===== config.mk =====
export PLATFORM = ihp-sg13g2
export DESIGN_NAME = cic_decimator
export DESIGN_NICKNAME = d
export VERILOG_FILES = /design/src/rtl/cic_pkg.sv /design/src/rtl/cic_integrator_chain.sv /design/src/rtl/cic_decimator.sv
export SDC_FILE = /design/constraint.sdc
export NUM_CORES = 1
export LEC_CHECK = 0
export BUFFER_PORTS_ARGS = -buffer_cell sg13g2_buf_2
export CAP_MARGIN = 30
export CORE_UTILIZATION = 50
export CTS_CLUSTER_DIAMETER = 200
export DETAILED_ROUTE_END_ITERATION = 8
export MAX_ROUTING_LAYER = Metal4
export PLACE_DENSITY = 0.68
export REMOVE_ABC_BUFFERS = 1
export SYNTH_ARGS = -nofsm -noshare
export SYNTH_HDL_FRONTEND = slang
export SYNTH_SLANG_ARGS = --single-unit
export TNS_END_PERCENT = 5

===== constraint.sdc =====
create_clock -name clk -period 3.4 [get_ports clk]
set_input_delay 0.51 -clock clk [delete_from_list [all_inputs] [get_ports clk]]
set_output_delay 0.51 -clock clk [all_outputs]
set_load 0.02 [all_outputs]

===== src/rtl/cic_pkg.sv =====
// Shared types and elaboration helpers for the CIC decimation filter.
package cic_pkg;

  typedef enum logic {
    MODE_INCR = 1'b0,
    MODE_REG  = 1'b1
  } mode_e;

  typedef enum logic {
    IDLE = 1'b0,
    RUN  = 1'b1
  } state_e;

  // Bit growth of an ORDER-stage CIC at decimation 2^max_log2_m, plus the input bit.
  function automatic int acc_bits(input int order, input int max_log2_m);
    return order * max_log2_m + 1;
  endfunction

  function automatic int unsigned clamp_dec_log2(input int unsigned dec_log2,
                                                 input int unsigned max_log2_m);
    if (dec_log2 < 1) return 1;
    if (dec_log2 > max_log2_m) return max_log2_m;
    return dec_log2;
  endfunction

endpackage


===== src/rtl/cic_integrator_chain.sv =====
// Rippling integrator cascade: every stage sees the freshly updated value of the
// stage before it on the same edge, and sum_next exposes the last stage's new value.
module cic_integrator_chain #(
  parameter int ORDER    = 2,
  parameter int ACC_BITS = 13
) (
  input  logic                clk,
  input  logic                rst_n,
  input  logic                clr,
  input  logic                en,
  input  logic                x,
  output logic [ACC_BITS-1:0] sum_next
);

  logic [ACC_BITS-1:0] integ_q [ORDER];
  logic [ACC_BITS-1:0] integ_d [ORDER];
  logic [ACC_BITS-1:0] ripple;

  // NOTE: every variable below is assigned on every path, so no latch is inferred.
  always_comb begin
    ripple = ACC_BITS'(x);
    for (int k = 0; k < ORDER; k++) begin
      ripple     = integ_q[k] + ripple;
      integ_d[k] = clr ? '0 : (en ? ripple : integ_q[k]);
    end
    sum_next = ripple;
  end

  // NOTE: <= makes every stage sample pre-edge values; the ripple lives in integ_d.
  always_ff @(posedge clk or negedge rst_n) begin
    if (!rst_n) begin
      // NOTE: this array is a handful of registers, not a RAM, so it is reset element-wise.
      for (int k = 0; k < ORDER; k++) integ_q[k] <= '0;
    end else begin
      for (int k = 0; k < ORDER; k++) integ_q[k] <= integ_d[k];
    end
  end

endmodule


===== src/rtl/cic_decimator.sv =====
// CIC decimator for a 1-bit modulator stream: incremental (one-shot) and regular
// (free-running) modes, runtime decimation ratio, valid/ready result with overrun.
module cic_decimator
  import cic_pkg::*;
#(
  parameter int ORDER       = 2,
  parameter int MAX_LOG2_M  = 6,
  parameter int OUTPUT_BITS = 16
) (
  input  logic                              clk,
  input  logic                              rst_n,
  input  logic                              x,
  input  logic                              x_valid,
  input  logic                              mode,
  input  logic [$clog2(MAX_LOG2_M+1)-1:0]   dec_log2,
  input  logic                              start,
  output logic                              busy,
  output logic [OUTPUT_BITS-1:0]            out_data,
  output logic                              out_valid,
  input  logic                              out_ready,
  output logic                              overrun
);

  localparam int ACC_BITS = acc_bits(ORDER, MAX_LOG2_M);
  localparam int DEC_W    = $clog2(MAX_LOG2_M + 1);
  localparam int SETTLE_W = $clog2(ORDER + 1);
  localparam logic [SETTLE_W-1:0] SETTLE_DONE = SETTLE_W'(ORDER);

  if (ORDER < 1 || ORDER > 4) begin : g_bad_order
    $error("cic_decimator: ORDER must be within 1..4");
  end
  if (OUTPUT_BITS < ACC_BITS) begin : g_bad_width
    $error("cic_decimator: OUTPUT_BITS is narrower than ACC_BITS");
  end

  mode_e                  mode_cur;
  logic [DEC_W-1:0]       dec_eff;
  logic                   cfg_chg, accept, at_last, incr_last, reg_tick, integ_clr;
  logic                   incr_load, reg_load, load;
  logic [ACC_BITS-1:0]    sum_next, comb_acc, comb_out, load_val;
  logic [MAX_LOG2_M-1:0]  cnt_last;

  mode_e                  mode_q, mode_d;
  logic [DEC_W-1:0]       dec_q, dec_d;
  state_e                 state_q, state_d;
  logic                   busy_q, busy_d;
  logic [MAX_LOG2_M-1:0]  cnt_q, cnt_d;
  logic                   done_q, done_d;
  logic [ACC_BITS-1:0]    res_q, res_d;
  logic                   comb_stb_q, comb_stb_d;
  logic [ACC_BITS-1:0]    comb_in_q, comb_in_d;
  logic [ACC_BITS-1:0]    dly_q [ORDER];
  logic [ACC_BITS-1:0]    dly_d [ORDER];
  logic [SETTLE_W-1:0]    settle_q, settle_d;
  logic [OUTPUT_BITS-1:0] out_data_q, out_data_d;
  logic                   out_valid_q, out_valid_d;
  logic                   overrun_q, overrun_d;

  assign mode_cur = mode_e'(mode);
  assign dec_eff  = DEC_W'(clamp_dec_log2(32'(dec_log2), MAX_LOG2_M));
  assign cnt_last = ~({MAX_LOG2_M{1'b1}} << dec_eff);

  cic_integrator_chain #(
    .ORDER   (ORDER),
    .ACC_BITS(ACC_BITS)
  ) u_integ (
    .clk     (clk),
    .rst_n   (rst_n),
    .clr     (integ_clr),
    .en      (accept),
    .x       (x),
    .sum_next(sum_next)
  );

  // Sample acceptance, counter and decimation strobes.
  always_comb begin
    cfg_chg   = (mode_cur != mode_q) || (dec_eff != dec_q);
    accept    = x_valid && !cfg_chg &&
                ((mode_cur == MODE_REG) || (state_q == RUN && !start));
    at_last   = (cnt_q == cnt_last);
    incr_last = (mode_cur == MODE_INCR) && accept && at_last;
    reg_tick  = (mode_cur == MODE_REG) && accept && at_last;
    integ_clr = cfg_chg || ((mode_cur == MODE_INCR) && start);

    cnt_d = cnt_q;
    if (integ_clr)    cnt_d = '0;
    else if (accept)  cnt_d = at_last ? '0 : cnt_q + MAX_LOG2_M'(1);

    mode_d = mode_cur;
    dec_d  = dec_eff;
  end

  // Incremental FSM; a start while running restarts in place, discarding the old run.
  always_comb begin
    state_d = state_q;
    case (state_q)
      IDLE:    if (!cfg_chg && mode_cur == MODE_INCR && start) state_d = RUN;
      RUN:     if (cfg_chg || incr_last) state_d = IDLE;
      default: state_d = IDLE;
    endcase
    busy_d    = (state_q == RUN) && !cfg_chg;
    done_d    = incr_last;
    res_d     = incr_last ? sum_next : res_q;
    incr_load = done_q && !cfg_chg;
  end

  // Comb chain runs one edge behind the decimation tick on the registered sample.
  always_comb begin
    comb_stb_d = reg_tick;
    comb_in_d  = cfg_chg ? '0 : (reg_tick ? sum_next : comb_in_q);
    comb_acc   = comb_in_q;
    for (int k = 0; k < ORDER; k++) begin
      dly_d[k] = cfg_chg ? '0 : (comb_stb_q ? comb_acc : dly_q[k]);
      comb_acc = comb_acc - dly_q[k];
    end
    comb_out = comb_acc;

    settle_d = settle_q;
    if (cfg_chg)                                    settle_d = '0;
    else if (comb_stb_q && settle_q != SETTLE_DONE) settle_d = settle_q + SETTLE_W'(1);
    reg_load = comb_stb_q && !cfg_chg && (settle_q == SETTLE_DONE);
  end

  // Output register: a fresh result always wins over a same-edge handshake.
  always_comb begin
    load        = incr_load || reg_load;
    load_val    = incr_load ? res_q : comb_out;
    out_data_d  = load ? OUTPUT_BITS'(load_val) : out_data_q;
    out_valid_d = load || (out_valid_q && !out_ready);
    overrun_d   = cfg_chg ? 1'b0
                          : (overrun_q || (load && out_valid_q && !out_ready));
  end

  always_ff @(posedge clk or negedge rst_n) begin
    if (!rst_n) begin
      mode_q      <= MODE_INCR;
      dec_q       <= '0;
      state_q     <= IDLE;
      busy_q      <= 1'b0;
      cnt_q       <= '0;
      done_q      <= 1'b0;
      res_q       <= '0;
      comb_stb_q  <= 1'b0;
      comb_in_q   <= '0;
      for (int k = 0; k < ORDER; k++) dly_q[k] <= '0;
      settle_q    <= '0;
      out_data_q  <= '0;
      out_valid_q <= 1'b0;
      overrun_q   <= 1'b0;
    end else begin
      mode_q      <= mode_d;
      dec_q       <= dec_d;
      state_q     <= state_d;
      busy_q      <= busy_d;
      cnt_q       <= cnt_d;
      done_q      <= done_d;
      res_q       <= res_d;
      comb_stb_q  <= comb_stb_d;
      comb_in_q   <= comb_in_d;
      for (int k = 0; k < ORDER; k++) dly_q[k] <= dly_d[k];
      settle_q    <= settle_d;
      out_data_q  <= out_data_d;
      out_valid_q <= out_valid_d;
      overrun_q   <= overrun_d;
    end
  end

  assign busy      = busy_q;
  assign out_data  = out_data_q;
  assign out_valid = out_valid_q;
  assign overrun   = overrun_q;

endmodule


Word level (Yosys, flattened, before mapping)

Index checks and enable logic that the tools add are counted.

Output and inout port bits: 19
Register bits: 109

Shift-type cells: 1
Reduce and logical (&&, ||, !) cells: 32
Equal/unequal tests: 5
Order comparisons: 2
Bitwise logic cells: 3
Muxes and demuxes: 27
$add $sub $neg: 6

Operators by type and width:

| operator              | count |
|---|---|
| $mux W13              | 11 |
| $sub A13 B13 Y13      | 2 |
| $logic_and A1 B1 Y1   | 18 |
| $mux W6               | 3 |
| $add A13 B1 Y13       | 1 |
| $add A13 B13 Y13      | 1 |
| $mux W3               | 3 |
| $reduce_bool A2 Y1    | 4 |
| $logic_or A1 B1 Y1    | 7 |
| $mux W1               | 7 |
| $add A6 B1 Y6 const B | 1 |
| $eq A6 B6 Y1          | 1 |
| $not A6 Y6            | 1 |
| $shl A6 B3 Y6 const A | 1 |
| $mux W2               | 2 |
| $gt A3 B3 Y1 const B  | 1 |
| $logic_not A1 Y1      | 3 |
| $lt A3 B1 Y1 const B  | 1 |
| $ne A3 B3 Y1          | 1 |
| $add A2 B1 Y2 const B | 1 |
| $eq A2 B2 Y1 const B  | 1 |
| $ne A2 B2 Y1 const B  | 1 |
| $not A1 Y1            | 2 |
| $pmux W1 S2           | 1 |
| $ne A1 B1 Y1          | 1 |

Logic depth before layout (Yosys ltp)

Gate-level depths: netlist of the first run.

Depth after elaboration: 15
Gate-level depth with buffers: 17

Cells and area by module

From an unflattened synthesis of the first run, not the netlist that was laid out.

Cell total of the unflattened synthesis: 849
Area, all modules: 12,295.7 um^2

Modules (own cells, without submodules):

| module               | times used | area an instance (um^2) | cells each | sequential area each (um^2) |
|---|---|---|---|---|
| cic_decimator        | 1          | 8,373.1                 | 554        | 4,066.1 |
| cic_integrator_chain | 1          | 3,922.6                 | 295        | 1,273.7 |

Worst setup path after synthesis of the first run

No wires, ideal clock.

Kind: input -> register
From: input x
To: register comb_in_q[12]
Path slack: 855 ps
Library setup time: 127 ps
Arrival time: 2,418 ps
Stages on the path: 15
Cells stage by stage: buf_16 > a21o_1 > o21ai_1 > a221oi_1 > a21oi_2 > or3_1 > a22oi_1 > buf_8 > a22oi_1 > nor4_2 > a21oi_1 > nor2_2 > mux2_1 > nor3_1 > o21ai_1

Longest elaborated chain between the ends: 4

Ends and longest elaborated chain:

| item                   | line                       | RTL |
|---|---|---|
| start, declared        | cic_decimator.sv:12        | `input logic x,` |
| $add A13 B1 Y13        | cic_integrator_chain.sv:23 | `ripple = integ_q[k] + ripple;` |
| $add A13 B13 Y13       | cic_integrator_chain.sv:23 |  |
| $mux W13 (2 in series) | cic_decimator.sv:110       | `comb_in_d = cfg_chg ? '0 : (reg_tick ? sum_next : comb_in_q);` |
| end signal, assigned   | cic_decimator.sv:159       | `comb_in_q <= comb_in_d;` |
| end, declared          | cic_decimator.sv:51        | `logic [ACC_BITS-1:0] comb_in_q, comb_in_d;` |

No other way between the ends. The select of a mux whose other input is x is not followed.
A chain may end at the register's enable or synchronous reset.

Worst setup path after layout of the first run

From: register comb_in_q[0]
To: register out_data_q[11] (netlist: out_data[11])

Longest elaborated chain between the ends: 3

Ends and longest elaborated chain:

| item                           | line                 | RTL |
|---|---|---|
| $sub A13 B13 Y13 (2 in series) | cic_decimator.sv:114 | `comb_acc = comb_acc - dly_q[k];` |
| $mux W13                       | cic_decimator.sv:127 | `load_val = incr_load ? res_q : comb_out;` |
| end signal, assigned           | cic_decimator.sv:162 | `out_data_q <= out_data_d;` |
| end, declared                  | cic_decimator.sv:55  | `logic [OUTPUT_BITS-1:0] out_data_q, out_data_d;` |

No other way between the ends.

==> flow_summary.toml, run 1 <==
[global_routing]
grt_pass1_vias = 6125
antenna_found_initial = 0
track_usage_pct = 10.5
grt_start_max_net_pins = 17
grt-ovfl-total = 0
grt_pass1_wl_microns = 36100

[critical_path]
cp_max_fo = 7
r2r-start = "comb_in_q[0]"
path_class = "reg -> reg"
crit_arrival_ns = 2.90
cp-start-kind = "register"
cp-end-kind = "register"
crit_start = "comb_in_q[0]"
cp.required_ns = 3.57

[route]
vias_per_cell = 6.29
drc = 0
detail-route-antenna-nets = 0
firstDrtPassIters = 4
dr.first_iter.drc_count = 243
routed_wl_microns = 21500
num_vias = 5985
wl_per_cell_microns = 22.6

[layout]
final_common_cell = "o21ai_1"
synthToLayoutAreaGrowth_pct = 3.95
finish.instance_area_sq_um = 13900
final_cell_mix = "112 x o21ai_1, 109 x dfrbpq_1, 87 x nor2_1"
n_antenna_cell = 0
layout-drive-gt1-share_pct = 6.93
nets = 961
fillers = 1480

[sta]
hold_violations = 0
timing.fmax_ghz = 0.367
finalSetupTns_ns = 0
post-route-min-period_ns = 2.73
finalCritPeriodShare_pct = 80.2
max_slew_margin_pct = 80.8
clock-skew-final_ns = 0.00592
drv_fanout = 1
tightestPinTransition_ns = 0.480
rsz0062_at_grt = "no"
slew_violations = 0
setup_viol = 0

[floorplanning]
die_x_microns = 199
tapCellCount = 0
die_area_sq_um = 39500
die_h_microns = 199
start_util_pct = 51.7
row_count = 42
core-area_sq_um = 25900
ioPinCount = 29

[placed_design]
io_buffers = 25
placed_cell_area_sq_um = 13200
dpl.hpwl_microns = 16500
gp_congestion = 0.551

[clock_tree]
clock_latency_ns = 0.30
cts.clk_slew.worst_paths_ns = 0.03
cts_hold_buf = 0
cts_buffers = 17
root_buffer = "buf_8"
clockBufferDepth = 2
cts_resized = 0
htree_levels = 4
cts_tree = "done"
cts_setup_buffers = 0
cts.sinks = 109

[power_and_ir_drop]
powerDensity_nw_per_um2 = 206
total_power_mw = 2.88
ir_drop_mv = 7.27
leakage_nw = 814

[synthesis]
syn_area_sq_um = 13400
yosysWarnings = 1
yosys.area.top_type_share_pct = 39.9
synth_area_leader_cell = "dfrbpq_1"
seq_area_frac_synth_pct = 39.9
synth.avg_cell_area_sq_um = 14.4
ys_ff_latch = 109
ys_types = 40
synth_area_leaders = "dfrbpq_1 40%, o21ai_1 7.6%, xnor2_1 6.2%"
syn_inst = 931

[outcome]
status = "finished, violations left"
failed_checks = "fanout limit"

[min_path]
hold_class = "reg -> reg"
hold_start = "overrun"

[job]
maxCapViolations = 0
-- area by class of cell --
cell class,instances,area (sq um),area share (%)
Inverter,41,225,1.62
Sequential cell,109,5340,38.3
Clock buffer,17,749,5.38
Clock inverter,3,16.3,0.117
Timing Repair Buffer,91,709,5.09
Multi-Input combinational cell,688,6860,49.3
Tie cell,3,21.8,0.156
-- where the power goes --
part / switching, mW / internal [mW]
clock: 0.372 / 0.707
combinational: 0.0422 / 0.0164
sequential: 0.00129 / 1.74
total: 0.415 / 2.46
-- stage by stage --
stage	setup slack, ns	utilization (%)	hold slack [ns]	cells
floorplan	0.481	-	0.263	841
detailed placement	0.504	50.8	0.278	932
finish	0.674	53.7	0.281	952
global placement	0.570	50.8	0.275	932
CTS	0.677	53.7	0.285	952
global route	0.407	53.7	0.294	952
-- state kept, by name, indices dropped and copies added, names as in the netlist, 2 cells and up --
| name | cells |
|---|---|
| res_q | 13 |
| cnt_q | 6 |
| u_integ.integ_q | 26 |
| settle_q | 2 |
| dec_q | 3 |
| comb_in_q | 13 |
| dly_q | 26 |
| out_data | 13 |
-- synthesized netlist by cell type, drive strengths merged --
cell / count
o21ai: 112
dfrbpq: 109
nor2: 94
buf: 92
nand2: 83
a21oi: 67
xnor2: 57
inv: 41
nor3: 32
and2: 28
nand3: 28
a22oi: 26
nand2b: 26
xor2: 18
a21o: 17
nor2b: 17
or2: 16
nor4: 13
mux2: 12
a221oi: 11
and3: 9
or3: 7
nand3b: 6
nand4: 6
or4: 2
mux4: 1
tielo: 1
-- routing by layer --
layer | wire length [microns] | track usage (%)
Metal5 | 0 | -
Metal4 | 317 | 0
Metal3 | 9570 | 12.4
Metal2 | 11600 | 18.5
-- worst paths after layout --
kind,to,slack (ns),cells after the start
worst max-delay path,out_data[11],0.67,13
worst min-delay path,overrun,0.28,2
max in group asynchronous,dly_q[7],2.11,5
worst max register to register,out_data[11],0.67,13
worst min register to register,overrun,0.28,2
min in group asynchronous,u_integ.integ_q[14],0.43,1
-- critical path, stage by stage, from the launching register on --
cell,delay [ns]
dfrbpq_1,0.21
nand2b_2,0.18
a221oi_1,0.36
o21ai_1,0.18
a221oi_1,0.27
o21ai_1,0.16
nand3_1,0.10
xnor2_1,0.18
nor3_1,0.09
a221oi_1,0.37
nor2_2,0.15
mux2_1,0.15
a21o_1,0.12
o21ai_1,0.08
-- cells by family after synthesis --
logic type	share of synthesized area, %
other	0.0542
AO/OA/AOI/OAI	17.1
buffers and inverters	8.85
AND/OR/NAND/NOR	24.1
multiplexers	1.91
XOR/XNOR	8.13
flip-flops	39.9
(Power assumes the default switching activity.)
==> run 2: changes to the inputs <==
ABC_AREA = 1   (was default)
PLACE_DENSITY = 0.72   (was 0.68)
clock period = 2.5 ns   (was 3.4 ns; I/O delays follow)
==> run 2 against run 1 <==
Compared with the run above:
- the flow still finishes with violations (fanout limit)
- non-clock buffer count fell by 23
- critical path depth rose by 7
- synthesized cell count fell by 16%
- cell count decreased by 11%
- hold slack lost 0.084 ns
==> flow_summary.toml, run 2 <==
[synthesis]
yosysMostFrequentCell = "nand2_1"
syn_area_sq_um = 11100
seq_area_frac_synth_pct = 48.3
ys_types = 32
ys_top_cells_by_count = "183 x nand2_1, 109 x dfrbpq_1, 103 x inv_1, 94 x o21ai_1, 58 x nor2_1"
syn_inst = 780
ys_ff_latch = 109
synth_area_leader_cell = "dfrbpq_1"
yosysWarnings = 1
synth_area_leaders = "dfrbpq_1 48%, nand2_1 12%, o21ai_1 7.7%"
synth_flop_cell = "dfrbpq_1"
yosys.area.top_type_share_pct = 48.3
synth.avg_cell_area_sq_um = 14.2

[placed_design]
dp_slack_ns = 0.256
dpl.hpwl_microns = 14300
io_buffers = 25
gp_congestion = 0.542

[power_and_ir_drop]
intPower_mw = 3.34
switchingPower_mw = 0.555
combPwrFrac_pct = 2.1
ir_drop_mv = 6.46
pwr-share-seq_pct = 60.6
clock_power_share_pct = 37.3
powerDensity_nw_per_um2 = 319
leakage_nw = 638
power_switching_share_pct = 14.2
total_power_mw = 3.90

[sta]
clock-skew-final_ns = 0.00392
setup_ws_ns = 0.375
setup_viol = 0
finalSetupTns_ns = 0
finalCritPeriodShare_pct = 85.0
post-route-min-period_ns = 2.13
hold_violations = 0
timing.fmax_ghz = 0.470
slew_violations = 0
drv_fanout = 1
rsz0062_at_grt = "no"
max_slew_margin_pct = 81.6
tightestPinTransition_ns = 0.463
fin_hold_ws_ns = 0.197

[critical_path]
cp-start-kind = "register"
cp_max_fo = 5
path_class = "reg -> reg"
regToRegSetupSlack_ns = 0.37
cp-end-kind = "register"
cp.required_ns = 2.67
crit_arrival_ns = 2.30

[global_routing]
grt_pass1_wl_microns = 30200
antenna_found_initial = 0
grt_start_max_net_pins = 17
track_usage_pct = 10.6
grt_pass1_vias = 5056
grt-ovfl-total = 0

[outcome]
failed_checks = "fanout limit"
status = "finished, violations left"

[floorplanning]
start_util_pct = 51.9
row_count = 38
die_x_microns = 184
die_h_microns = 184
die_area_sq_um = 33700
ioPinCount = 29
core-area_sq_um = 21300
tapCellCount = 0

[clock_tree]
cts_buffers = 17
cts.clk_slew.worst_paths_ns = 0.03
clock_latency_ns = 0.30
cts_hold_buf = 0
cts.sinks = 109
cts_setup_buffers = 0
root_buffer = "buf_8"
cts_tree = "done"
cts_resized = 0
clockBufferDepth = 2
htree_levels = 4

[layout]
n_antenna_cell = 0
nets = 859
final_cell_mix = "183 x nand2_1, 109 x dfrbpq_1, 106 x inv_1"
synthToLayoutAreaGrowth_pct = 10.5
final_common_cell = "nand2_1"
layout-drive-gt1-share_pct = 12.2
top_regs = "dly_q: 26 flops, u_integ.integ_q: 26 flops"

[route]
routed_wl_microns = 18300
firstDrtPassIters = 4
wl_per_cell_microns = 21.5
detail-route-antenna-nets = 0
dr.first_iter.drc_count = 240
vias_per_cell = 5.90
num_vias = 5012
drc = 0

[job]
maxCapViolations = 0

[min_path]
hold_class = "in -> reg"
==> run 2: cell types whose count changed after synthesis, moves of 29 or more <==
cell / change
a21oi_1: -44
buf_1: -46
inv_1: +63
nand2_1: +103
nor2_1: -29
nor3_1: -30
==> run 2: through the flow <==
step	util (%)	std cells	cell area [sq um]
final	57.3	850	12200
after global routing	57.3	850	12200
after CTS	57.3	850	12200
after detailed placement	53.7	830	11400
after floorplan	-	762	10900
after global placement	53.7	830	11400
==> run 2: cell type report <==
| class | instances | area (sq um) |
|---|---|---|
| sequential | 109 | 5340 |
| fill | 1137 | 9090 |
| timing repair buffer | 68 | 544 |
| clock inverter | 3 | 16.3 |
| clock buffer | 17 | 749 |
| tie | 3 | 21.8 |
| multi-input combinational | 535 | 4890 |
| inverter | 115 | 651 |
==> run 2: logic make-up after synthesis <==
family	after synthesis	synth area share, %
buffers and inverters	135	7.40
DFF	109	48.3
and+or+nand+nor	344	25.4
xor gates and xnor gates	55	7.22
AOI/OAI and AO/OA	136	11.6
other	1	0.0657
==> run 2: final timing paths <==
check	start	to	cells past startpoint
worst max-delay path	comb_in_q[0]	out_data[11]	20
worst min-delay path	dec_log2[1]	dec_q[1]	1
worst max register to register	comb_in_q[0]	out_data[11]	20
worst min register to register	out_data[12]	out_data[12]	2
max in group asynchronous	rst_n	cnt_q[0]	4
min in group asynchronous	rst_n	out_data[10]	1
==> run 2: critical path, cell delays in order, from the launching register on <==
cell and delay (ns):
dfrbpq_1 0.25, nor2_1 0.09, o21ai_1 0.12, nand2_2 0.08, nand2_2 0.05, nand2_2 0.06, nand3_1 0.07, nand3_1 0.10
nand2_1 0.08, nand3_1 0.10, nand2_1 0.07, nand2_2 0.06, nor2_1 0.07, o21ai_1 0.07, xnor2_1 0.16, nand2b_1 0.14
nand2_1 0.08, nand3_1 0.06, nand2_1 0.05, o21ai_1 0.13, nand2_1 0.08
==> run 2: power groups by stage <==
| stage | Sequential, mW | Combinational [mW] | Clock, mW |
|---|---|---|---|
| after global placement | 2.38 | 0.0791 | 0 |
| after detailed placement | 2.38 | 0.0815 | 0 |
| after global routing | 2.36 | 0.0909 | 1.55 |
| final | 2.36 | 0.0815 | 1.45 |
| after CTS | 2.36 | 0.0822 | 1.48 |
| after floorplan | 2.38 | 0.0325 | 0 |
==> run 2: metal layers <==
| layer | global-route usage [%] | vias to the layer above | routed length, microns |
|---|---|---|---|
| Metal1 | - | 2663 | - |
| Metal2 | 19.7 | 2267 | 9940 |
| Metal3 | 11.6 | 82 | 7700 |
| Metal4 | 0.0398 | 0 | 663 |
| Metal5 | - | - | 0 |
==> run 3: changes to the inputs <==
ABC_AREA = 0   (was 1)
PLACE_DENSITY = 0.71   (was 0.72)
==> run 3 against run 2 <==
Compared with the run above:
- the run still ends with fanout limit unresolved
- global-route usage increased by 0.20 points
- routed wire length rose by 21%
- clock power about the same
- critical path type unchanged
- largest power group unchanged
==> flow_summary.toml, run 3 (synthesized netlist as in run 1, its figures left out) <==
[global_routing]
antenna_found_initial = 0
grt_pass1_vias = 6247
grt-ovfl-total = 0
track_usage_pct = 10.8
grt_pass1_wl_microns = 37100
grt_start_max_net_pins = 17

[sta]
post-route-min-period_ns = 2.41
hold_violations = 0
drv_fanout = 1
clock-skew-final_ns = 0.0128
rsz0062_at_grt = "yes"
max_slew_margin_pct = 86.1
tightestPinTransition_ns = 0.350
finalCritPeriodShare_pct = 96.2
setup_viol = 0
slew_violations = 0
timing.fmax_ghz = 0.416
finalSetupTns_ns = 0

[placed_design]
placed_cell_area_sq_um = 13400
dp.cells = 958
gp_congestion = 0.550
dpl.hpwl_microns = 16700
io_buffers = 25

[clock_tree]
cts.sinks = 109
cts_buffers = 17
cts_tree = "done"
clock_latency_ns = 0.31
htree_levels = 4
clockBufferDepth = 2
cts.clk_slew.worst_paths_ns = 0.03
root_buffer = "buf_8"
cts_hold_buf = 0

[min_path]
hold_depth = 1
hold_class = "in -> reg"

[floorplanning]
tapCellCount = 0
start_util_pct = 51.7
core-area_sq_um = 25900
row_count = 42
ioPinCount = 29
die_area_sq_um = 39500
die_h_microns = 199
die_x_microns = 199

[power_and_ir_drop]
total_power_mw = 3.91
powerDensity_nw_per_um2 = 275
leakage_nw = 804
ir_drop_mv = 4.45

[layout]
fillers = 1455
synthToLayoutAreaGrowth_pct = 6.10
layout-drive-gt1-share_pct = 7.29
final_common_cell = "o21ai_1"
n_antenna_cell = 0
top_regs = "dly_q: 26 flops, u_integ.integ_q: 26 flops"
multi_input_comb_area_sq_um = 6870
finish.instance_area_sq_um = 14200
fin_cells = 987
seqCellArea_sq_um = 5340
final_cell_mix = "112 x o21ai_1, 109 x dfrbpq_1, 94 x buf_1"
nets = 996

[critical_path]
r2r_end = "out_data[11]"
cp.required_ns = 2.67
cp-end-kind = "register"
crit_start = "comb_in_q[1]"
crit_slowest_cell = "or4_1"
r2r-start = "comb_in_q[1]"
path_class = "reg -> reg"
regToRegSetupSlack_ns = 0.09
cp_cell_sequence = "nor2b_1 > a221oi_1 > buf_2 > o21ai_1 > a221oi_1 > buf_2 > o21ai_1 > and3_2 > xnor2_1 > nor4_1 > or4_1 > nor2_2 > mux2_1 > a21o_1 > o21ai_1"
cp-start-kind = "register"
cp_max_fo = 6
r2r_cells = 15
crit_arrival_ns = 2.58
critical_path.max_stage_delay_ns = 0.27
cp_common_cell = "o21ai_1"
crit_end = "out_data[11]"

[route]
firstDrtPassIters = 4
drc = 0
wl_per_cell_microns = 22.4
detail-route-antenna-nets = 0
dr.first_iter.drc_count = 229
route.metal3.wl_microns = 9540
num_vias = 6176
routed_wl_microns = 22100
vias_per_cell = 6.26
dr_wl_metal4_microns = 702
routedLengthmetal2_microns = 11800

[outcome]
failed_checks = "fanout limit"
status = "finished, violations left"

[job]
maxCapViolations = 0
[run 3: how the worst min path moves through the flow]
stage | startpoint | to | slack, ns
final | dec_log2[1] | dec_q[1] | 0.19
after global routing | dec_log2[1] | dec_q[1] | 0.17
after CTS | dec_log2[1] | dec_q[1] | 0.18
after detailed placement | overrun | overrun | 0.28
after global placement | overrun | overrun | 0.28
after floorplan | res_q[11] | res_q[11] | 0.26
[run 3: area by class of cell]
type / count / area share, %
tie: 3 / 0.153
multi-input combinational: 688 / 48.3
sequential: 109 / 37.6
clock inverter: 3 / 0.115
clock buffer: 17 / 5.27
inverter: 41 / 1.58
timing repair buffer: 126 / 6.98
[run 3: repair_timing]
action	CTS	global route
setup endpoints to repair	0	9
gates resized for setup	0	2
setup buffers	0	9
[run 3: power breakdown]
part	internal [mW]	total (mW)	switching [mW]
Combinational	0.0226	0.0813	0.0587
Sequential	2.36	2.36	0.00183
Clock	0.962	1.47	0.502
[run 3: metal layers]
metal / share of wire, % / vias to the layer above / track usage (%)
Metal4: 3.2 / 0 / 0.0785
Metal3: 43 / 138 / 12.2
Metal2: 54 / 2714 / 19.6
Metal5: 0 / - / -
Metal1: - / 3324 / -
[run 3: worst max-delay path, delay by kind of cell, from the launching register on]
family / cells / cell delay [ns]
and+or+nand+nor: 5 / 0.82
AOI/OAI and AO/OA: 6 / 0.65
buffers and inverters: 2 / 0.23
DFF: 1 / 0.22
muxes: 1 / 0.18
xor gates and xnor gates: 1 / 0.17
[run 3: through the flow]
stage | setup WS (ns) | util [%] | hold slack (ns)
3_5_place_dp | 0.0333 | 51.5 | 0.276
4_1_cts | 0.0412 | 54.5 | 0.177
6_report | 0.0947 | 54.9 | 0.188
2_1_floorplan | -0.284 | - | 0.263
3_3_place_gp | 0.0984 | 51.5 | 0.277
5_1_grt | -0.116 | 54.9 | 0.169
